[src/rtl/spi_tx_arbiter.sv]
// ---------------------------------------------------------------------------
// spi_tx_arbiter
//
// Shares the single SPI output write port among four word-stream requesters.
// Arbitration is round-robin and packet-atomic. Once a requester is granted,
// it keeps the port until one of two things happens:
//   - its word flagged LAST is accepted, or
//   - it stops presenting words for TIMEOUT cycles. This is a forced release,
//     and TIMEOUT_ERR is pulsed.
// Downstream backpressure (DOWN_READY low) may stall a packet indefinitely
// and never counts toward the timeout.
//
// Parameters:
//   TIMEOUT      stall cycles tolerated mid-packet before forced release (1..255)
//
// Ports:
//   CLK          single clock
//   RST          synchronous, active-high reset
//   REQ          per-requester "valid word on lane" flags
//   REQ_DATA     four 16-bit lanes, lane i at [16i+15:16i]
//   REQ_LAST     per-requester "current word ends the packet" flags
//   ACK          combinational, one-hot or zero: owner's word accepted this cycle
//   DOWN_READY   downstream FIFO can take a word this cycle
//   DATA         registered word to the SPI output FIFO
//   ENA          registered write strobe, one per accepted word
//   GRANT        registered one-hot current owner (0 when none)
//   TIMEOUT_ERR  one-cycle pulse on forced release
//   state_mon    current FSM state (IDLE=0, XFER=1, RELEASE=2)
// ---------------------------------------------------------------------------
module spi_tx_arbiter #(
    parameter int unsigned TIMEOUT = 255
) (
    input  logic        CLK,
    input  logic        RST,
    input  logic [3:0]  REQ,
    input  logic [63:0] REQ_DATA,
    input  logic [3:0]  REQ_LAST,
    output logic [3:0]  ACK,
    input  logic        DOWN_READY,
    output logic [15:0] DATA,
    output logic        ENA,
    output logic [3:0]  GRANT,
    output logic        TIMEOUT_ERR,
    output logic [1:0]  state_mon
);

    typedef enum logic [1:0] {
        ST_IDLE    = 2'd0,
        ST_XFER    = 2'd1,
        ST_RELEASE = 2'd2
    } state_e;

    localparam logic [7:0] TIMEOUT_LIM = 8'(TIMEOUT);
    localparam logic [7:0] STALL_MAX   = 8'hFF;

    state_e      state_q, state_d;
    logic [1:0]  ptr_q, ptr_d;      // last requester served
    logic [1:0]  owner_q, owner_d;  // index of the current grant holder
    logic [3:0]  grant_q, grant_d;
    logic [7:0]  stall_q, stall_d;  // cycles the owner has had REQ low
    logic [15:0] data_q, data_d;
    logic        ena_q, ena_d;
    logic        err_q, err_d;

    // Owner's lane, selected by index.
    logic        owner_req;
    logic        owner_last;
    logic [15:0] owner_word;

    assign owner_req  = REQ[owner_q];
    assign owner_last = REQ_LAST[owner_q];
    assign owner_word = REQ_DATA[{owner_q, 4'b0000} +: 16];

    // Round-robin pick: first set REQ bit scanning upward from ptr+1.
    // k = 4 wraps back to ptr itself, so the last server is considered last.
    logic       pick_valid;
    logic [1:0] pick_idx;
    logic [1:0] cand;

    // NOTE: every signal driven in a combinational block gets a default at the
    // top; any path that left one unassigned would infer a latch.
    always_comb begin
        pick_valid = 1'b0;
        pick_idx   = ptr_q;
        cand       = ptr_q;
        for (int k = 1; k <= 4; k++) begin
            cand = ptr_q + 2'(k);
            if (!pick_valid && REQ[cand]) begin
                pick_valid = 1'b1;
                pick_idx   = cand;
            end
        end
    end

    // Next-state and output logic.
    always_comb begin
        state_d = state_q;
        ptr_d   = ptr_q;
        owner_d = owner_q;
        grant_d = grant_q;
        stall_d = stall_q;
        data_d  = data_q;   // DATA holds when no word is accepted
        ena_d   = 1'b0;
        err_d   = 1'b0;
        ACK     = 4'b0000;

        case (state_q)
            ST_IDLE: begin
                // No ACK in IDLE; a new owner is registered first.
                if (pick_valid) begin
                    owner_d = pick_idx;
                    grant_d = 4'b0001 << pick_idx;
                    stall_d = 8'd0;
                    state_d = ST_XFER;
                end
            end

            ST_XFER: begin
                if (owner_req && DOWN_READY) begin
                    // An accepted word takes priority over an expiring counter.
                    // A LAST word accepted on the expiry cycle is forwarded
                    // without an error.
                    ACK[owner_q] = 1'b1;
                    data_d       = owner_word;
                    ena_d        = 1'b1;
                    stall_d      = 8'd0;
                    if (owner_last) begin
                        state_d = ST_RELEASE;
                    end
                end else begin
                    // Only an absent owner word counts as a stall.
                    // Downstream backpressure with REQ high is unbounded.
                    if (!owner_req && (stall_q != STALL_MAX)) begin
                        stall_d = stall_q + 8'd1;
                    end
                    if (stall_q >= TIMEOUT_LIM) begin
                        err_d   = 1'b1;
                        state_d = ST_RELEASE;
                    end
                end
            end

            ST_RELEASE: begin
                grant_d = 4'b0000;
                ptr_d   = owner_q;
                state_d = ST_IDLE;
            end

            default: begin
                // Unused encoding: recover to IDLE with no owner.
                grant_d = 4'b0000;
                state_d = ST_IDLE;
            end
        endcase
    end

    // NOTE: clocked state uses non-blocking assignments only, so every
    // register samples the pre-edge values of its inputs regardless of order.
    always_ff @(posedge CLK) begin
        if (RST) begin
            // Reset abandons any packet in flight and raises no error.
            state_q <= ST_IDLE;
            ptr_q   <= 2'd3;     // requester 0 has first priority
            owner_q <= 2'd0;
            grant_q <= 4'b0000;
            stall_q <= 8'd0;
            data_q  <= 16'h0000;
            ena_q   <= 1'b0;
            err_q   <= 1'b0;
        end else begin
            state_q <= state_d;
            ptr_q   <= ptr_d;
            owner_q <= owner_d;
            grant_q <= grant_d;
            stall_q <= stall_d;
            data_q  <= data_d;
            ena_q   <= ena_d;
            err_q   <= err_d;
        end
    end

    assign DATA        = data_q;
    assign ENA         = ena_q;
    assign GRANT       = grant_q;
    assign TIMEOUT_ERR = err_q;
    assign state_mon   = state_q;

endmodule
[config.mk]
export PLATFORM = asap7
export DESIGN_NAME = spi_tx_arbiter
export DESIGN_NICKNAME = d
export VERILOG_FILES = /design/src/rtl/spi_tx_arbiter.sv
export SDC_FILE = /design/constraint.sdc
export NUM_CORES = 1
export LEC_CHECK = 0
export ABC_AREA = 1
export BUFFER_PORTS_ARGS = -buffer_cell BUFx2_ASAP7_75t_R
export CELL_PAD_IN_SITES_DETAIL_PLACEMENT = 1
export CELL_PAD_IN_SITES_GLOBAL_PLACEMENT = 1
export CORE_MARGIN = 1.2
export CORE_UTILIZATION = 35
export CORNER = TC
export CTS_CLUSTER_SIZE = 14
export DETAILED_ROUTE_END_ITERATION = 16
export PLACE_DENSITY = 0.81
export SLEW_MARGIN = 20
export SYNTH_ARGS = -nofsm -noshare
export SYNTH_HDL_FRONTEND = slang
export SYNTH_SLANG_ARGS = --single-unit
[constraint.sdc]
# times in ps, capacitances in fF
create_clock -name CLK -period 410 [get_ports CLK]
set_input_delay 82 -clock CLK [delete_from_list [all_inputs] [get_ports CLK]]
set_output_delay 82 -clock CLK [all_outputs]
set_load 0.5 [all_outputs]
After elaboration in Yosys (flattened, before gate mapping)
Cells that the tools add are included.
- flip-flop bits (word level): 36
- latch bits: 0
- bits in writable memories: 0
- ROM bits: 0
- input bits: 75
- output and inout port bits: 28
- word-level logic and storage cells: 85
- memories kept: 0
- add/subtract/negate cells: 4
- multipliers: 0
- divide/modulo/power cells: 0
- $lt $le $gt $ge: 7
- equality and inequality tests: 7
- shift-type cells: 2
- mux-type cells: 37
- bitwise gates (word level): 1
- reduce and logical (&&, ||, !) cells: 19
- operator list (operator ; number):
    indexed part select 64 x 7 -> 16 bit ; 1
    two-way mux 8 bit ; 3
    two-way mux 2 bit ; 8
    one-hot mux 8 bit (2 select lines) ; 1
    < comparator 2 x 3 -> 1 bit, second input constant ; 5
    two-way mux 1 bit ; 13
    binary-select mux 1 bit (select 2 bit) ; 6
    two-way mux 4 bit ; 3
    != test 3 bit, second input constant ; 3
    adder 8 x 1 -> 8 bit, second input constant ; 1
    greater-or-equal comparator 8 bit, second input constant ; 1
    != test 8 bit, second input constant ; 1
    one-hot mux 4 bit (2 select lines) ; 1
    logical AND 1 bit ; 6
    AND reduction 2 bit ; 3
    AND reduction 3 bit ; 2
    adder 2 bit, second input constant ; 2
    zero test 1 bit ; 4
    one-hot mux 2 bit (2 select lines) ; 1
    << shifter 1 x 2 -> 4 bit, first input constant ; 1
    OR reduction 3 bit ; 1
    adder 2 x 1 -> 2 bit, second input constant ; 1
    demux 1 bit (select 2 bit) ; 1
    == test 2 x 1 -> 1 bit, second input constant ; 1
    7 further kinds ; 7

Longest topological paths before layout
Gate-level depths: netlist of run 1.
- depth after elaboration: 16
- depth in mapped cells: 11
- depth with buffers taken out: 11

Least setup slack after synthesis of run 1
No wires, ideal clock.
- kind: register to output
- from: register owner_q[1]
- to: output ACK[0]
- arrival time: 279.5 ps
- required time: 328.0 ps
- setup slack: 48.5 ps
- stages on the path, launching flop included: 10
- buffers on the path: 2
- cells stage by stage: DFFHQNx1 INVx2 NOR2x2 AOI22x1 NAND2x2 NAND2x2 NOR2x1 BUFx2 BUFx2 AND2x2
- longest elaborated chain between the ends: 6
- elaborated cells on any way between the ends: 10
- those cells by class: order compare (2); mux (6); reduce/logical (2)
- RTL lines (item ; RTL line ; source):
    from (decl) ; 58 ; logic [1:0] owner_q, owner_d;
    from (signal assigned) ; 173 ; owner_q <= owner_d;
    < comparator 2 x 3 -> 1 bit (implied by the code) or greater-or-equal comparator 2 x 1 -> 1 bit (tied branches) ; 123 ; ACK[owner_q] = 1'b1;
    logical AND 1 bit (implied by the code) ; 123 ;
    two-way mux 1 bit (implied by the code) ; 123 ;
    demux 1 bit (select 2 bit) ; 123 ;
    two-way mux 4 bit * ; 119 ; if (owner_req && DOWN_READY) begin
    two-way mux 4 bit * ; 107 ; case (state_q)
    to (decl) ; 38 ; output logic [3:0] ACK,
Mark *: on every way between the ends. The rest lies on a longest branch, timed or not. The select of a mux whose other input is x is not followed.

Final worst setup path of run 1
- from: register owner_q[0]
- to: output ACK[3]
Same word-level chain as after synthesis.

==> results of run 1 <==
==> synthesized netlist by cell type <==
cell type	count	area, sq um
DFFHQNx1_ASAP7_75t_R	36	10.5
AND4x1_ASAP7_75t_R	2	0.204
BUFx3_ASAP7_75t_R	2	0.175
INVx4_ASAP7_75t_R	1	0.0875
OR3x1_ASAP7_75t_R	2	0.175
OAI21x1_ASAP7_75t_R	13	1.52
NAND2x1_ASAP7_75t_R	38	3.32
XOR2x2_ASAP7_75t_R	6	0.962
AO22x1_ASAP7_75t_R	34	4.46
BUFx8_ASAP7_75t_R	1	0.175
AOI211x1_ASAP7_75t_R	1	0.175
AND2x2_ASAP7_75t_R	9	0.787
AOI22x1_ASAP7_75t_R	3	0.437
AND4x2_ASAP7_75t_R	1	0.117
AOI21x1_ASAP7_75t_R	22	2.57
XNOR2x2_ASAP7_75t_R	1	0.160
AND3x1_ASAP7_75t_R	4	0.350
OA21x2_ASAP7_75t_R	36	3.67
BUFx6f_ASAP7_75t_R	1	0.146
AO31x2_ASAP7_75t_R	1	0.233
NAND2x2_ASAP7_75t_R	5	0.729
INVx3_ASAP7_75t_R	1	0.0729
NOR3x1_ASAP7_75t_R	1	0.160
NOR2x1_ASAP7_75t_R	40	3.50
NAND3x1_ASAP7_75t_R	1	0.160
INVx1_ASAP7_75t_R	43	1.88
BUFx2_ASAP7_75t_R	11	0.802
INVx2_ASAP7_75t_R	3	0.175
NOR2x2_ASAP7_75t_R	6	0.875
==> cells in the final DEF (no fill, tap or decap) <==
cell / Yosys / routed
BUFx2_ASAP7_75t_R: 11 / 107
INVx1_ASAP7_75t_R: 43 / 43
NOR2x1_ASAP7_75t_R: 40 / 40
NAND2x1_ASAP7_75t_R: 38 / 38
OA21x2_ASAP7_75t_R: 36 / 36
DFFHQNx1_ASAP7_75t_R: 36 / 34
AO22x1_ASAP7_75t_R: 34 / 34
AOI21x1_ASAP7_75t_R: 22 / 22
OAI21x1_ASAP7_75t_R: 13 / 13
AND2x2_ASAP7_75t_R: 9 / 9
BUFx3_ASAP7_75t_R: 2 / 9
NOR2x2_ASAP7_75t_R: 6 / 6
XOR2x2_ASAP7_75t_R: 6 / 6
NAND2x2_ASAP7_75t_R: 5 / 5
AND3x1_ASAP7_75t_R: 4 / 4
INVx2_ASAP7_75t_R: 3 / 3
AOI22x1_ASAP7_75t_R: 3 / 3
INVx3_ASAP7_75t_R: 1 / 2
AND4x1_ASAP7_75t_R: 2 / 2
OR3x1_ASAP7_75t_R: 2 / 2
DFFHQNx2_ASAP7_75t_R: 0 / 2
INVx4_ASAP7_75t_R: 1 / 1
AND4x2_ASAP7_75t_R: 1 / 1
XNOR2x2_ASAP7_75t_R: 1 / 1
AO31x2_ASAP7_75t_R: 1 / 1
NOR3x1_ASAP7_75t_R: 1 / 1
NAND3x1_ASAP7_75t_R: 1 / 1
AOI211x1_ASAP7_75t_R: 1 / 1
BUFx24_ASAP7_75t_R: 0 / 1
BUFx10_ASAP7_75t_R: 0 / 1
==> power by group through the flow <==
stage               Combinational [W]   Clock, W  Sequential [W]
floorplan                    0.000155          0        0.000136
global placement             0.000188          0        0.000139
detailed placement           0.000190          0        0.000139
CTS                          0.000190  0.0000863        0.000134
global route                 0.000201  0.0000899        0.000135
finish                       0.000190  0.0000854        0.000134
==> layer usage <==
layer	wire length [microns]	global-route usage, %
M6	0	0
M5	94	3.63
M3	448	14.0
M4	51	1.72
M2	338	13.8
M7	0	0
==> timing repair <==
item | CTS | global route
setup endpoints to repair | 0 | 4
hold buffers | 0 | 0
resized for setup | 0 | 2
setup buffers | 0 | 1
endpoints found under the hold margin | 0 | 0
==> layout make-up <==
type / count / area (sq um) / share of cell area (%)
clock buffer: 7 / 1.01 / 2.06
timing repair buffer: 111 / 8.22 / 16.8
multi-input combinational: 226 / 24.6 / 50.3
inverter: 48 / 2.22 / 4.54
sequential: 36 / 10.5 / 21.6
clock inverter: 1 / 0.0729 / 0.149
tap: 76 / 2.22 / 4.54
==> worst paths after layout <==
check | startpoint | endpoint | slack, ps | cells past startpoint
setup / recovery | owner_q[0]$_SDFFE_PP0P_ | ACK[3] | 17 | 8
hold / removal | RST | stall_q[5]$_SDFFE_PP0P_ | 59 | 2
hold reg to reg | stall_q[7]$_SDFFE_PP0P_ | stall_q[7]$_SDFFE_PP0P_ | 59 | 1
setup reg to reg | ptr_q[0]$_SDFFE_PP1P_ | stall_q[4]$_SDFFE_PP0P_ | 74 | 11
==> flip-flops by register name, summed over array words and instances (netlist names) <==
signal       cells
TIMEOUT_ERR      1
GRANT            4
owner_q          2
DATA            16
state_mon        2
ENA              1
ptr_q            2
stall_q          8
==> metrics by stage <==
stage / instances / hold WS (ps)
5_1_grt: 505 / 57.8
3_5_place_dp: 496 / 60.4
2_1_floorplan: 325 / 57.7
6_report: 505 / 58.6
4_1_cts: 504 / 58.4
3_3_place_gp: 496 / 60.7
==> kinds of logic (layout without fill, tap and decap cells) <==
family	after synthesis	after routing	share of synthesized area, %
flip-flops	36	36	27.2
buffers and inverters	63	167	9.11
AO/OA/AOI/OAI	110	110	33.9
AND/OR/NAND/NOR	109	109	26.9
XOR/XNOR	7	7	2.91
==> results summary, run 1 <==
The worst-case setup margin in the final layout came out at 17.3 ps. The total of buffers placed on input and output ports is 102. The tightest min-delay check is of the primary input to register type.

The violation count after the first detailed-routing iteration came out at 71. After global routing the overflow that remains totals 0. The top-level port count is slightly above 100. The number of nets in the synthesized netlist is 400. The actual slew at the worst max-slew pin is between 90 and 100 ps. The average vias per placed instance is 6.15. Of the total power, combinational logic draws 46.4%. The post-synthesis area per instance is 0.119 sq um.

The number of setup violations in the final report came out at 0. The switching share of total power came out at 38.7%. The worst setup path is captured at an output port.

The internal portion of total power came out at 0.000251 W. The worst setup path is of the register to output port kind. The cell area after synthesis came out at 38.6 sq um. The number of synthesized register bits came out at 36. The routed layout has 3108 vias. The via count of the first global-routing pass came out at 3255. The maximum buffer depth of the clock tree came out at 2. The count of buffering cells on the critical path with inverters included is 2.

The most numerous cell type found on the critical path is NAND2x2_ASAP7_75t_R. Sequential cells burn between 30 and 40% of the power. The run finished with clean final reports. The per-cell routed wire length is 1.85 microns. The DRC violation count after routing came out at 0. The number of instances in the synthesized netlist is 325. STA classifies the critical path startpoint as a register. The max-slew violation count came out at 0. The final layout contains 503 nets. The area growth from synthesis to layout came out at 26.6%. The count of max-cap constraint violations came out at 0.

The weighted congestion reported at the end of routability-driven placement came out at 0.534. The die outline width is 12.9 microns. The delay of the slowest critical-path stage is between 80 and 90 ps. The total design power is 0.000409 W. The number of fill cells came out at about 760. For the worst-skew pair, the clock arrives at the later sink with an insertion delay of around 55 ps. The total placed instance area came out at 47.6 sq um.

The signal on the critical path passes through INVx2, NOR2x2, AOI22x1, NAND2x2, NAND2x2, NOR2x1, AND2x2, BUFx2. The area inside the core boundary is between 100 and 150 sq um. The number of antenna cells inserted came out at 0. The cell with the largest stage delay on the worst path is DFFHQNx2_ASAP7_75t_R. The starting density of the core is between 30% and 40%. The area of the die came out at 166 sq um.

The first-pass GRT wire length came out at approximately 1.5 mm. After routing, the total negative slack on setup checks comes to 0 ps. Across every metal layer, demand over resource in global routing totals 6.79%. The TritonCTS sink count came out at 36.

The H-tree was split into 2 levels. The number of distinct library cells after synthesis is 29. The pin count of the biggest net entering global routing came out at 25. The power per standard cell area is 8380 nW/um^2. The final critical path takes up 95.8% of the cycle.

Clock-pin slew was measured on the worst setup and hold paths at 38 ps. The yosys synthesis warning count came out at 1. The die is 12.9 microns tall.

The number of clock buffers inserted by TritonCTS is 5. The top fanout value on the critical path came out at 8. The post-route netlist has roughly 45% of its cells at a drive strength greater than 1. The TritonCTS clock tree is done.

The clock period minus final worst setup slack is a little under 400 ps. The tree is rooted in a BUFx2_ASAP7_75t_R. The clock skew came out at just over 5 ps. OpenSTA, run right after detailed placement, puts the worst setup slack at around 71 ps.

The data arrival time of the critical path came out at 311 ps. Based on the critical path, the design can be clocked at up to 2550 MHz. In this run the power spent charging and discharging nets is 0.000158 W. Broken down by cell family, the worst path's largest delay share belongs to simple AND/OR/NAND/NOR gates. For this run, the detailed router's first-pass iteration total came to 3. The relative slew slack came out at 69.6%.

The number of hold violations in the final report was 0. The final cell utilization of the core is a little under half. The sequential element share of the synthesized area came out at 27.2%. Summed over all cells, the static leakage comes to roughly 43 nW. Setup repair after global routing left no endpoint under its margin.

The cell row count is 38. Summed over all layers, the routed wires come to 933 microns. Detailed placement ended at an HPWL of about 780 microns. The required time at the worst-slack endpoint is 328 ps. The proportion of power drawn by the clock network is 20.9%. The remaining antenna violation count after routing came out at 0. The area of all placed cells without fillers is 48.8 sq um. VDD sags by at most 3.22 mV.
Note: power is estimated with default switching activity, not from simulation.
==> run 2: changes to the inputs <==
--- a/config.mk
+++ b/config.mk
@@ -12,6 +12,7 @@
 export CORE_MARGIN = 1.2
 export CORE_UTILIZATION = 35
 export CORNER = TC
+export CTS_CLUSTER_DIAMETER = 30
 export CTS_CLUSTER_SIZE = 14
 export DETAILED_ROUTE_END_ITERATION = 16
 export PLACE_DENSITY = 0.81
==> constraint.sdc (replaced) <==
# times in ps, capacitances in fF
create_clock -name CLK -period 410 [get_ports CLK]
set_input_delay 61.5 -clock CLK [delete_from_list [all_inputs] [get_ports CLK]]
set_output_delay 61.5 -clock CLK [all_outputs]
set_load 0.5 [all_outputs]
==> results summary, run 2 (synthesis results as in run 1) <==
The run finished with clean final reports. The final hold slack came out at 37.7 ps (-20.9 ps). The clock period minus final worst setup slack came out at 392 ps (-0.530 ps). The worst-case setup margin in the final layout came out at 17.9 ps (+0.530 ps). The total number of vias is 3137 (+0.93%).

The switching share of total power is 39.2% (+0.51 points). The worst ir drop on vdd is 3.12 mV (-3.0%). The TritonCTS clock tree is done. The die outline width came out at 12.9 microns (unchanged). The final period utilization is 95.6% (-0.13 points). The number of setup violations in the final report is 0 (unchanged). The number of antenna cells inserted came out at 0 (unchanged).

The required time at the worst-slack endpoint came to 349 ps (+20 ps). The worst hold path belongs to the class primary input to register. The TritonCTS sink count was 36 (unchanged). The leading cell type in the layout, fill and taps excluded is BUFx2_ASAP7_75t_R. The total placed instance area is 47.6 sq um (unchanged).

The starting density of the core is 36.1% (unchanged). The floorplan die height came to 12.9 microns (unchanged). The per-cell routed wire length came out at 1.95 microns (+5.6%). The proportion of power drawn by the clock network was 21.3% (+0.4 points). The total of buffers placed on input and output ports came out at 102 (unchanged).

The part of the total power dissipated in sequential elements came out at 32.7% (about the same). The weighted congestion reported at the end of routability-driven placement was 0.522 (-2.3%). The worst setup slack before clock tree synthesis was 66.9 ps (-4.38 ps). In this design, the critical path's most frequently occurring cell is NAND2x2_ASAP7_75t_R.

The highest attainable clock frequency came out at 2550 MHz (+0.14%). The relative slew slack came to 70.2% (+0.58 points). The proportion of power drawn by combinational gates is 46.0% (-0.4 points).

The maximum buffer depth of the clock tree is 2 (unchanged). The depth of the worst register-to-register path came out at 9 (-2). The total iterations of the first detailed-routing run is 3 (unchanged). The total number of nets in the final design came to 502 (-0.20%).

The reg-to-reg critical path startpoint is owner_q[0]$_SDFFE_PP0P_. The slowest stage of the critical path is the DFFHQNx1_ASAP7_75t_R cell. The first-pass GRT wire length is 1.55 mm (+4.0%).

The final wirelength is 983 microns (+5.4%). The hold-critical path depth came out at 2 (unchanged). The launching element type of the critical path is a register. The share of post-route cells with drive strength above 1 is 44.2% (-0.36 points). The actual slew at the worst max-slew pin came to 95.4 ps (-1.86 ps).

The average vias per placed instance is 6.22 (+1.1%). Setup repair after global routing left no endpoint under its margin. The post-CTS setup repair buffer count was 0 (unchanged). The count of max-cap constraint violations is 0 (unchanged).

The DRC violation count after routing is 0 (unchanged). The routed length on M3 came out at 477 microns (+6.5%). The endpoint type of the worst setup path is an output port. The clock skew came out at 5.94 ps (+0.824 ps).

The area of the die is 166 sq um (unchanged). The global route total overflow is 0 (unchanged). The area of all placed cells without fillers came out at 48.7 sq um (-0.21%). The internal portion of total power came out at 0.000250 W (-0.50%). The area growth from synthesis to layout came out at 26.3%. The delay of the slowest critical-path stage came out at 86 ps (about the same). The net load switching power came to 0.000161 W (+1.7%). The number of hold violations in the final report is 0 (unchanged). The post-DP HPWL came out at 809 microns (+3.5%). The number of fill cells is 760 (-0.13%). The clock transition time at the flip-flop clock pins of the worst setup and hold paths came out at 41 ps (+2 ps). The pin count of the biggest net entering global routing came out at 23 (-8.0%). The amount of wire on M4 after detailed routing came out at 60 microns (+18%). The signal on the critical path passes through INVx2, NOR2x2, AOI22x1, NAND2x2, NAND2x2, NOR2x1, AND2x2, BUFx2.

The number of clock buffers inserted by TritonCTS was 5 (unchanged). The data arrival time of the critical path was 331 ps (+20 ps). The path with the worst hold slack has its endpoint at stall_q[5]$_SDFFE_PP0P_. The power per standard cell area was 8430 nW/um^2 (+0.55%). The endpoint identified for the worst register-to-register timing path is DATA[4]$_SDFFE_PP0P_. The via count of the first global-routing pass came to 3286 (+0.95%).

The static leakage is 43.2 nW (-0.44%). The area inside the core boundary came out at 107 sq um (unchanged). The library cells used most frequently in the layout, excluding fill and tap cells, are BUFx2_ASAP7_75t_R (107), INVx1_ASAP7_75t_R (43), NOR2x1_ASAP7_75t_R (40), NAND2x1_ASAP7_75t_R (38), OA21x2_ASAP7_75t_R (36). The post-placement cell count is 496 (unchanged). The remaining antenna violation count after routing is 0 (unchanged). The top-level port count came to 103 (unchanged). The accumulated negative setup slack is 0 ps (unchanged). The global-route usage over all layers came out at 7.16% (+0.37 points). The number of flip-flops in the largest register came out at 16 (unchanged). The clock insertion delay at the later pin of the skew report was 56 ps (about the same).

The startpoint identified for the worst hold timing path is RST. The maximum level of the CTS H-tree came out at 2 (unchanged). The setup slack of the worst register-to-register path came to 67 ps (-8 ps). The detailed-routing wirelength on M2 came out at 348 microns (+3.0%). The number of standard cells in the final layout excluding fillers came out at 504 (-0.20%).

The cell row count is 38 (unchanged). The violation count after the first detailed-routing iteration was 63 (-11%). The top fanout value on the critical path is 12 (+4). The kind of critical path is register to output port.

The max-slew violation count came out at 0 (unchanged). In this run the clock root is driven by a BUFx2_ASAP7_75t_R.
run 2: power by group through the flow:
stage          sequential (W)  combinational [W]  clock (W)
2_1_floorplan        0.000136           0.000155          0
3_3_place_gp         0.000139           0.000188          0
3_5_place_dp         0.000139           0.000190          0
4_1_cts              0.000134           0.000191  0.0000877
5_1_grt              0.000135           0.000200  0.0000919
6_report             0.000134           0.000189  0.0000874
run 2: layout make-up:
type,count,area [sq um],area share [%]
well taps,76,2.22,4.55
clock inverters,1,0.0729,0.150
clock buffers,7,1.01,2.06
repair buffers,110,8.14,16.7
inverters,48,2.22,4.55
multi-input cells,226,24.6,50.4
flip-flops and latches,36,10.5,21.6
run 2: worst max path at each step:
stage | start | slack (ps) | endpoint | depth (start not counted)
2_1_floorplan | owner_q[1]$_SDFFE_PP0P_ | 69 | ACK[0] | 9
3_3_place_gp | owner_q[0]$_SDFFE_PP0P_ | 78 | DATA[6]$_SDFFE_PP0P_ | 9
3_5_place_dp | owner_q[0]$_SDFFE_PP0P_ | 67 | DATA[8]$_SDFFE_PP0P_ | 9
4_1_cts | owner_q[1]$_SDFFE_PP0P_ | 14 | ACK[1] | 8
5_1_grt | owner_q[1]$_SDFFE_PP0P_ | 3 | ACK[0] | 8
6_report | owner_q[0]$_SDFFE_PP0P_ | 18 | ACK[1] | 8
run 2: per-stage QoR:
step	util [%]	total power, W
finish	45.6	0.000411
global route	45.6	0.000427
CTS	45.6	0.000413
detailed placement	44.5	0.000329
global placement	44.5	0.000327
floorplan	-	0.000290
run 2: worst max-delay path: cells and delay by family, from the launching register on:
kind | cells | cell delay (ps)
compound gates | 1 | 22
buf+inv | 2 | 43
flops | 1 | 86
simple gates | 5 | 122
run 2: per-layer routing:
metal / share of wire [%] / vias up / track usage [%]
M7: 0 / - / 0
M5: 9.8 / 0 / 3.53
M2: 35 / 1619 / 14.5
M4: 6.1 / 93 / 1.77
M1: - / 1278 / -
M3: 49 / 147 / 15.1
M6: 0 / 0 / 0
run 2: what timing repair did:
| item | CTS | global route |
|---|---|---|
| endpoints found under the hold margin | 0 | 0 |
| hold buffers | 0 | 0 |
| endpoints found under the setup margin | 0 | 4 |
| resized for setup | 0 | 1 |
==> run 3: changes to the inputs <==
--- a/config.mk
+++ b/config.mk
@@ -10,12 +10,12 @@
 export CELL_PAD_IN_SITES_DETAIL_PLACEMENT = 1
 export CELL_PAD_IN_SITES_GLOBAL_PLACEMENT = 1
 export CORE_MARGIN = 1.2
-export CORE_UTILIZATION = 35
+export CORE_UTILIZATION = 39
 export CORNER = TC
 export CTS_CLUSTER_DIAMETER = 30
 export CTS_CLUSTER_SIZE = 14
 export DETAILED_ROUTE_END_ITERATION = 16
-export PLACE_DENSITY = 0.81
+export PLACE_DENSITY = 0.88
 export SLEW_MARGIN = 20
 export SYNTH_ARGS = -nofsm -noshare
 export SYNTH_HDL_FRONTEND = slang
==> results summary, run 3 (synthesis results as in run 1) <==
The number of standard cells in the final layout excluding fillers is 499 (-0.99%). STA classifies the critical path startpoint as a register. The floorplan die height was 12.3 microns (-4.3%). The cell at the root of the clock tree is BUFx2_ASAP7_75t_R. The power per standard cell area is 7860 nW/um^2 (-6.7%). The total number of vias came out at 3140 (+0.096%). The number of hold buffers added after CTS is 0 (unchanged). The maximum buffer depth of the clock tree was 2 (unchanged). The first-pass GRT wire length is 1.53 mm (-1.2%). The die outline width was 12.3 microns (-4.3%). The global-route usage over all layers is 7.75% (+0.59 points). The pin count of the biggest net entering global routing came out at 34 (+48%).

The worst setup slack before clock tree synthesis is 73.7 ps (+6.72 ps). The final hold slack came out at 39.7 ps (+1.98 ps). The run finished with clean final reports. The total number of nets in the final design came to 501 (-0.20%). The relative slew slack came out at 67.8% (-2.4 points). The number of clock buffers inserted by TritonCTS is 5 (unchanged). The remaining antenna violation count after routing is 0 (unchanged). The depth of the worst register-to-register path was 11 (+2). The final period utilization came out at 90.2% (-5.5 points). The required time at the worst-slack endpoint was 349 ps (about the same). The top fanout value on the critical path came out at 6 (-6). Setup repair after global routing left no endpoint under its margin.

The clock insertion delay at the later pin of the skew report is 53 ps (-3 ps). The worst ir drop on vdd is 1.97 mV (-37%). The clock skew is 6.52 ps (+0.581 ps). The kind of critical path is register to output port. The clock transition time at the flip-flop clock pins of the worst setup and hold paths came out at 37 ps (-4 ps). The global route total overflow was 0 (unchanged). The DRC violation count after routing came out at 0 (unchanged). The final cell utilization of the core came out at 50.0% (+4.4 points). The number of flip-flops in the largest register came to 16 (unchanged). The leading cell type in the layout, fill and taps excluded is BUFx2_ASAP7_75t_R. The number of setup violations in the final report is 0 (unchanged). The hold-critical path depth was 2 (unchanged). The area of the die came out at 152 sq um (-8.4%). The max-slew violation count came to 0 (unchanged). STA classifies the critical path endpoint as an output port.

The violation count after the first detailed-routing iteration is 36 (-43%). The starting density of the core came out at 40.2% (+4.1 points). The static leakage is 42.1 nW (-2.5%).

The accumulated negative setup slack is 0 ps (unchanged). The via count of the first global-routing pass came out at 3341 (+1.7%). The share of post-route cells with drive strength above 1 was 43.8% (-0.36 points). The maximum level of the CTS H-tree came to 2 (unchanged). The actual slew at the worst max-slew pin is 103 ps (+7.73 ps). The weighted congestion reported at the end of routability-driven placement is 0.564 (+8.1%). The final wirelength is 968 microns (-1.5%).

The number of antenna cells inserted is 0 (unchanged). The TritonCTS sink count was 36 (unchanged). The total of buffers placed on input and output ports came to 102 (unchanged). The count of max-cap constraint violations is 0 (unchanged).

The highest attainable clock frequency came to 2700 MHz (+6.0%). The top-level port count is 103 (unchanged). The clock period minus final worst setup slack was 370 ps (-22.4 ps). The total iterations of the first detailed-routing run was 3 (unchanged). The number of hold violations in the final report came out at 0 (unchanged).

The worst-case setup margin in the final layout is 40.2 ps (+22.4 ps). The number of fill cells is 733 (-3.6%). The data arrival time of the critical path came out at 308 ps (-22 ps). The post-CTS setup repair buffer count was 0 (unchanged). The post-placement cell count was 491 (-1.0%). TritonCTS built the clock tree. The count of cells resized by post-cts repair is 0 (unchanged).

The cell row count was 36 (-5.3%). The per-cell routed wire length is 1.94 microns (-0.54%). The area growth from synthesis to layout is 24.5%. The class of the tightest hold or removal check is primary input to register. The library cells used most frequently in the layout, excluding fill and tap cells, are BUFx2_ASAP7_75t_R (109), INVx1_ASAP7_75t_R (43), NOR2x1_ASAP7_75t_R (40), NAND2x1_ASAP7_75t_R (38). The average vias per placed instance is 6.29 (+1.1%). The area inside the core boundary came out at 96.1 sq um (-10%). The post-DP HPWL came to 789 microns (-2.5%).
## run 3: worst max-delay path: stages, from the launching register on
cell                  delay [ps]
DFFHQNx1_ASAP7_75t_R          81
INVx2_ASAP7_75t_R             27
NOR2x2_ASAP7_75t_R            16
AOI22x1_ASAP7_75t_R           25
NAND2x2_ASAP7_75t_R           17
NAND2x2_ASAP7_75t_R           17
NOR2x1_ASAP7_75t_R            24
AND2x2_ASAP7_75t_R            27
BUFx2_ASAP7_75t_R             19
## run 3: worst paths after layout
path	start	slack [ps]	endpoint
worst max register to register	ptr_q[0]$_SDFFE_PP1P_	65	stall_q[2]$_SDFFE_PP0P_
worst min-delay path	RST	40	stall_q[1]$_SDFFE_PP0P_
worst min register to register	stall_q[7]$_SDFFE_PP0P_	59	stall_q[7]$_SDFFE_PP0P_
worst max-delay path	owner_q[1]$_SDFFE_PP0P_	40	ACK[0]
## run 3: through the flow
| stage | power (W) | instance area [sq um] |
|---|---|---|
| finish | 0.000378 | 48.0 |
| global route | 0.000393 | 48.0 |
| CTS | 0.000380 | 48.0 |
| detailed placement | 0.000329 | 47.4 |
| global placement | 0.000326 | 47.4 |
| floorplan | 0.000290 | 38.6 |
## run 3: metal layers
layer  track usage, %  routed length (microns)
M2               15.1                      335
M3               16.9                      473
M4               1.95                       62
M5               3.56                       96
M6                  0                        0
M7                  0                        0
## run 3: layout make-up
class / count / area [sq um] / share of cell area [%]
flip-flops and latches: 36 / 10.5 / 21.9
inverters: 48 / 2.22 / 4.61
repair buffers: 109 / 8.05 / 16.8
multi-input cells: 226 / 24.6 / 51.1
well taps: 72 / 2.10 / 4.37
clock inverters: 1 / 0.102 / 0.212
clock buffers: 7 / 0.510 / 1.06
## run 3: power by group
part	internal (W)	switching (W)	total, W	leakage (nW)
combinational	0.0000791	0.000110	0.000189	33.6
clock	0.0000188	0.0000360	0.0000547	0.605
sequential	0.000122	0.0000121	0.000134	7.93
